==> src/rtl/gcm_pkg.sv <==
// rtl/gcm_pkg.sv - shared GCM block constants and counter-generator FSM states
package gcm_pkg;
  localparam int          BLOCK_W   = 128;
  localparam int          IV_W      = 96;
  localparam logic [31:0] J0_LOW    = 32'h1;
  localparam logic [31:0] CTR_START = 32'h2;

  typedef enum logic [1:0] {IDLE, RUN, FIN} state_t;
endpackage

==> src/rtl/ctr_lane_add.sv <==
// rtl/ctr_lane_add.sv - builds LANES consecutive counter blocks from a base and fixed prefix
module ctr_lane_add
  import gcm_pkg::*;
#(
  parameter int LANES = 4,
  parameter int CTR_W = 32
) (
  input  logic [CTR_W-1:0]         base,
  input  logic [BLOCK_W-CTR_W-1:0] prefix,
  output logic [LANES*BLOCK_W-1:0] blocks
);
  for (genvar i = 0; i < LANES; i++) begin : g_lane
    assign blocks[i*BLOCK_W +: BLOCK_W] = {prefix, base + CTR_W'(i)};
  end
endmodule

==> src/rtl/ctr_gen_multi.sv <==
// rtl/ctr_gen_multi.sv - multi-lane AES-GCM counter-block generator with J0 export and length limit
module ctr_gen_multi
  import gcm_pkg::*;
#(
  parameter int LANES = 4,
  parameter int CTR_W = 32,
  parameter int NB_W  = 32
) (
  input  logic                     clk,
  input  logic                     rst_n,
  input  logic                     load_iv,
  input  logic [IV_W-1:0]          iv96,
  input  logic [NB_W-1:0]          num_blocks,
  output logic [BLOCK_W-1:0]       j0,
  output logic                     j0_valid,
  output logic                     out_valid,
  input  logic                     out_ready,
  output logic [LANES*BLOCK_W-1:0] ctr_blocks,
  output logic [LANES-1:0]         lane_mask,
  output logic                     last,
  output logic                     done,
  output logic                     len_err
);
  localparam int          PFX_W      = BLOCK_W - CTR_W;
  localparam logic [63:0] MAX_BLOCKS = (64'd1 << CTR_W) - 64'd2;

  state_t                     state;
  logic [CTR_W-1:0]           base_q;
  logic [NB_W-1:0]            rem_q;
  logic [PFX_W-1:0]           prefix_q;

  logic                       too_long;
  logic                       accept;
  logic [CTR_W-1:0]           nxt_base;
  logic [NB_W-1:0]            nxt_rem;
  logic [PFX_W-1:0]           nxt_prefix;
  logic [LANES-1:0]           nxt_mask;
  logic                       nxt_last;
  logic [LANES*BLOCK_W-1:0]   nxt_blocks;

  assign too_long = 64'(num_blocks) > MAX_BLOCKS;
  assign accept   = out_valid && out_ready;

  // The next group is either the first group of a new load or the successor of the current one.
  always_comb begin
    nxt_base   = base_q + CTR_W'(LANES);
    nxt_rem    = rem_q - NB_W'(LANES);
    nxt_prefix = prefix_q;
    if (load_iv) begin
      nxt_base   = CTR_W'(CTR_START);
      nxt_rem    = num_blocks;
      nxt_prefix = PFX_W'({iv96, 32'h0} >> CTR_W);
    end
    nxt_mask = '0;
    for (int i = 0; i < LANES; i++) begin
      nxt_mask[i] = NB_W'(i) < nxt_rem;
    end
    nxt_last = nxt_rem <= NB_W'(LANES);
  end

  ctr_lane_add #(
    .LANES (LANES),
    .CTR_W (CTR_W)
  ) u_lane_add (
    .base   (nxt_base),
    .prefix (nxt_prefix),
    .blocks (nxt_blocks)
  );

  always_ff @(posedge clk or negedge rst_n) begin
    if (!rst_n) begin
      state      <= IDLE;
      base_q     <= '0;
      rem_q      <= '0;
      prefix_q   <= '0;
      j0         <= '0;
      j0_valid   <= 1'b0;
      out_valid  <= 1'b0;
      ctr_blocks <= '0;
      lane_mask  <= '0;
      last       <= 1'b0;
      done       <= 1'b0;
      len_err    <= 1'b0;
    end else begin
      done <= 1'b0;
      if (load_iv) begin
        // A load in any state restarts; it wins over a same-cycle accept.
        out_valid <= 1'b0;
        lane_mask <= '0;
        last      <= 1'b0;
        state     <= IDLE;
        if (too_long) begin
          len_err  <= 1'b1;
          j0_valid <= 1'b0;
        end else begin
          len_err  <= 1'b0;
          j0       <= {iv96, J0_LOW};
          j0_valid <= 1'b1;
          prefix_q <= nxt_prefix;
          if (num_blocks == '0) begin
            done <= 1'b1;
          end else begin
            base_q     <= nxt_base;
            rem_q      <= nxt_rem;
            ctr_blocks <= nxt_blocks;
            lane_mask  <= nxt_mask;
            last       <= nxt_last;
            out_valid  <= 1'b1;
            state      <= RUN;
          end
        end
      end else begin
        case (state)
          RUN: begin
            if (accept) begin
              if (last) begin
                out_valid <= 1'b0;
                lane_mask <= '0;
                last      <= 1'b0;
                done      <= 1'b1;
                state     <= FIN;
              end else begin
                base_q     <= nxt_base;
                rem_q      <= nxt_rem;
                ctr_blocks <= nxt_blocks;
                lane_mask  <= nxt_mask;
                last       <= nxt_last;
              end
            end
          end
          FIN:     state <= IDLE;
          default: state <= IDLE;
        endcase
      end
    end
  end
endmodule

==> config.mk <==
export PLATFORM = asap7
export DESIGN_NAME = ctr_gen_multi
export DESIGN_NICKNAME = d
export VERILOG_FILES = /design/src/rtl/gcm_pkg.sv /design/src/rtl/ctr_lane_add.sv /design/src/rtl/ctr_gen_multi.sv
export SDC_FILE = /design/constraint.sdc
export NUM_CORES = 1
export LEC_CHECK = 0
export BUFFER_PORTS_ARGS = -buffer_cell BUFx2_ASAP7_75t_R
export CELL_PAD_IN_SITES_DETAIL_PLACEMENT = 2
export CELL_PAD_IN_SITES_GLOBAL_PLACEMENT = 2
export CORE_MARGIN = 1.5
export CORE_UTILIZATION = 37
export CORNER = TC
export DETAILED_ROUTE_END_ITERATION = 10
export GPL_TIMING_DRIVEN = 0
export PLACE_DENSITY = 0.89
export SLEW_MARGIN = 0
export SYNTH_ARGS = -nofsm -noshare
export SYNTH_HDL_FRONTEND = slang
export SYNTH_SLANG_ARGS = --single-unit
==> constraint.sdc <==
# times in ps, capacitances in fF
create_clock -name clk -period 782 [get_ports clk]
set_clock_uncertainty 10 [all_clocks]
set_input_delay 39.1 -clock clk [delete_from_list [all_inputs] [get_ports clk]]
set_output_delay 39.1 -clock clk [all_outputs]
set_load 0.5 [all_outputs]
==> reports/metrics.cfg <==
[finish]
nFillCells = 7124
layout_commonest_cell = BUFx2
layout_common_cells = 1595 x BUFx2, 458 x DFFASRHQNx1, 458 x TIEHIx1
drive_above_1_share_pct = 45.3
instances_no_fill = 4787
num_antenna_cells = 0
fin_util_pct = 49.8
syn_to_final_growth_pct = 32.9
fin_area_um2 = 502
num-nets-final = 4607

[pwr]
p_per_area_mw_per_mm2 = 3470
p_leak_nw = 369
ir_drop_mv = 1.88
p_total_mw = 1.74

[clocking]
cts_buffer_depth = 3
cts-resized-gates = 0
ctsRootBufferMaster = BUFx8
htreeDepth = 1
cts_made_buffers = 27
cts_sinks = 458
cts_tree = built
clk_latency_ps = 106
clkTransAtPathRegs_ps = 21

[synth]
yosysSeqAreaShare_pct = 45.9
yosysTopAreaCell = DFFASRHQNx1
avgSynthCellArea_um2 = 0.133
yosys_warnings = 1
ys_types = 41
ys_async_sr_fraction_pct = 100
synth_cells = 2845
netlist_area_um2 = 378
yosysTopAreaCellShare_pct = 45.9
yosys-top-cells-area = DFFASRHQNx1 46%, BUFx2 9.4%, AO21x1 7.4%
ys_ff_latch = 458
synth_ff_type = DFFASRHQNx1

[sta]
layout_min_cycle_time_ps = 539
grt_setup_unrepaired = false
worstMarginPinSlew_ps = 234
max_freq_mhz = 1860
finalMaxSlewViolations = 0
slew_headroom_pct = 27.0
hold_violations = 0
fin_tns_setup_ps = 0
setup_viol = 0
setup_ws_ps = 243
finalCritPeriodShare_pct = 68.9
holdWs_ps = 3.95

[die]
rows = 117
die_w_um = 35.0
die_h_um = 35.0
core_area_mm2 = 0.00101
num_io_pins = 781
initial_core_util_pct = 37.5
die_area_mm2 = 0.00122

[routing]
antenna_left = 0
wl_per_cell_um = 3.73
dr.pass1.iters = 6
via_per_inst = 7.51
m3_wirelength_um = 8950
drcViolationCount = 0
dr_wl_m4_um = 2430
wl_m2_um = 5700
wirelength_um = 17800
num_vias = 35941
drt_iter0_drc = 777

[global_routing]
grt_usage_pct = 16.7
grt_overflow = 0
grt_pass1_wl_um = 24600
grt_max_degree = 97
first_global_vias = 32698

[placed_design]
dp_hpwl_um = 11800
placed_cells = 4379
pre_cts_ws_ps = 235
dpl_cell_area_um2 = 465
gp_congestion = 0.599
port_buffers = 749

[setup_path]
criticalPathCategory = reg2reg
crit_required_ps = 850
start_kind = register
arrival_ps = 607
end_kind = register
critPathMaxFanout = 10

[outcome]
status = finished, final reports clean

[run]
drv_cap = 0

[hold_path]
hold_path.class = in2reg

## worst max-delay path, stage by stage (launching register included)
cell and delay, ps:
DFFASRHQNx1 61, BUFx6f 26, OR4x1 52, BUFx6f 32, OR3x1 44, OA21x2 30, OR4x1 35, BUFx2 36
OR4x1 72, OR4x1 48, XOR2x2 36, OA21x2 21
## kinds of logic after synthesis
group,share of synthesized area [%]
and+or+nand+nor,16.8
buffers and inverters,14.8
other,0.0231
DFF,45.9
xor gates and xnor gates,4.23
AOI/OAI and AO/OA,18.2
## Yosys cell counts, types with 9 or more instances
library cell,instances
INVx1,449
OAI21x1,26
NAND3x1,9
AND2x2,67
AND4x1,26
XOR2x2,35
AO21x1,320
AND3x1,122
OA211x2,105
OA21x2,53
NOR2x1,109
OR3x1,73
AND5x1,9
NAND2x1,131
DFFASRHQNx1,458
AOI21x1,112
OR4x1,69
XNOR2x2,56
OR5x1,19
BUFx2,487
OR2x2,44
## where the power goes
group          internal, mW  switching, mW
logic                 0.264          0.285
registers             0.586         0.0493
clock network         0.290          0.268
total                  1.14          0.603
## cell type report
class	instances	area (µm²)	share of cell area [%]
Tap cell	293	8.54	1.70
Clock buffer	40	10.7	2.12
Tie cell	489	21.4	4.26
Buffer	494	36.4	7.25
Multi-Input combinational cell	1442	148	29.5
Clock inverter	8	0.671	0.134
Inverter	449	19.6	3.91
Sequential cell	458	174	34.6
Timing Repair Buffer	1114	83.1	16.6
## worst paths after layout
path	startpoint	to	slack, ps	depth (start not counted)
worst min register to register	rem_q[1]	rem_q[1]	46	1
max in group asynchronous	rst_n	j0[41]	407	8
worst max register to register	ctr_blocks[4]	ctr_blocks[283]	243	11
min in group asynchronous	rst_n	ctr_blocks[155]	21	6
worst min-delay path	iv96[61]	prefix_q[61]	4	5
worst max-delay path	ctr_blocks[4]	ctr_blocks[283]	243	11
## what timing repair did
| item | in CTS | in global routing |
|---|---|---|
| hold buffers | 359 | 1 |
| endpoints found under the hold margin | 498 | 1 |
| setup buffers | 0 | 0 |
## layer usage
metal / track usage, % / share of wire [%]
M6: 0.150 / 0.12
M2: 34.7 / 32
M4: 6.61 / 14
M3: 36.1 / 50
M7: 0 / 0
M5: 3.89 / 4.2
## state kept, by name, summed over array words and instances (netlist names)
register,count
rem_q,32
state,2
lane_mask,4
last,1
j0,97
len_err,1
out_valid,1
j0_valid,1
ctr_blocks,222
prefix_q,96
done,1
(Power assumes the default switching activity.)
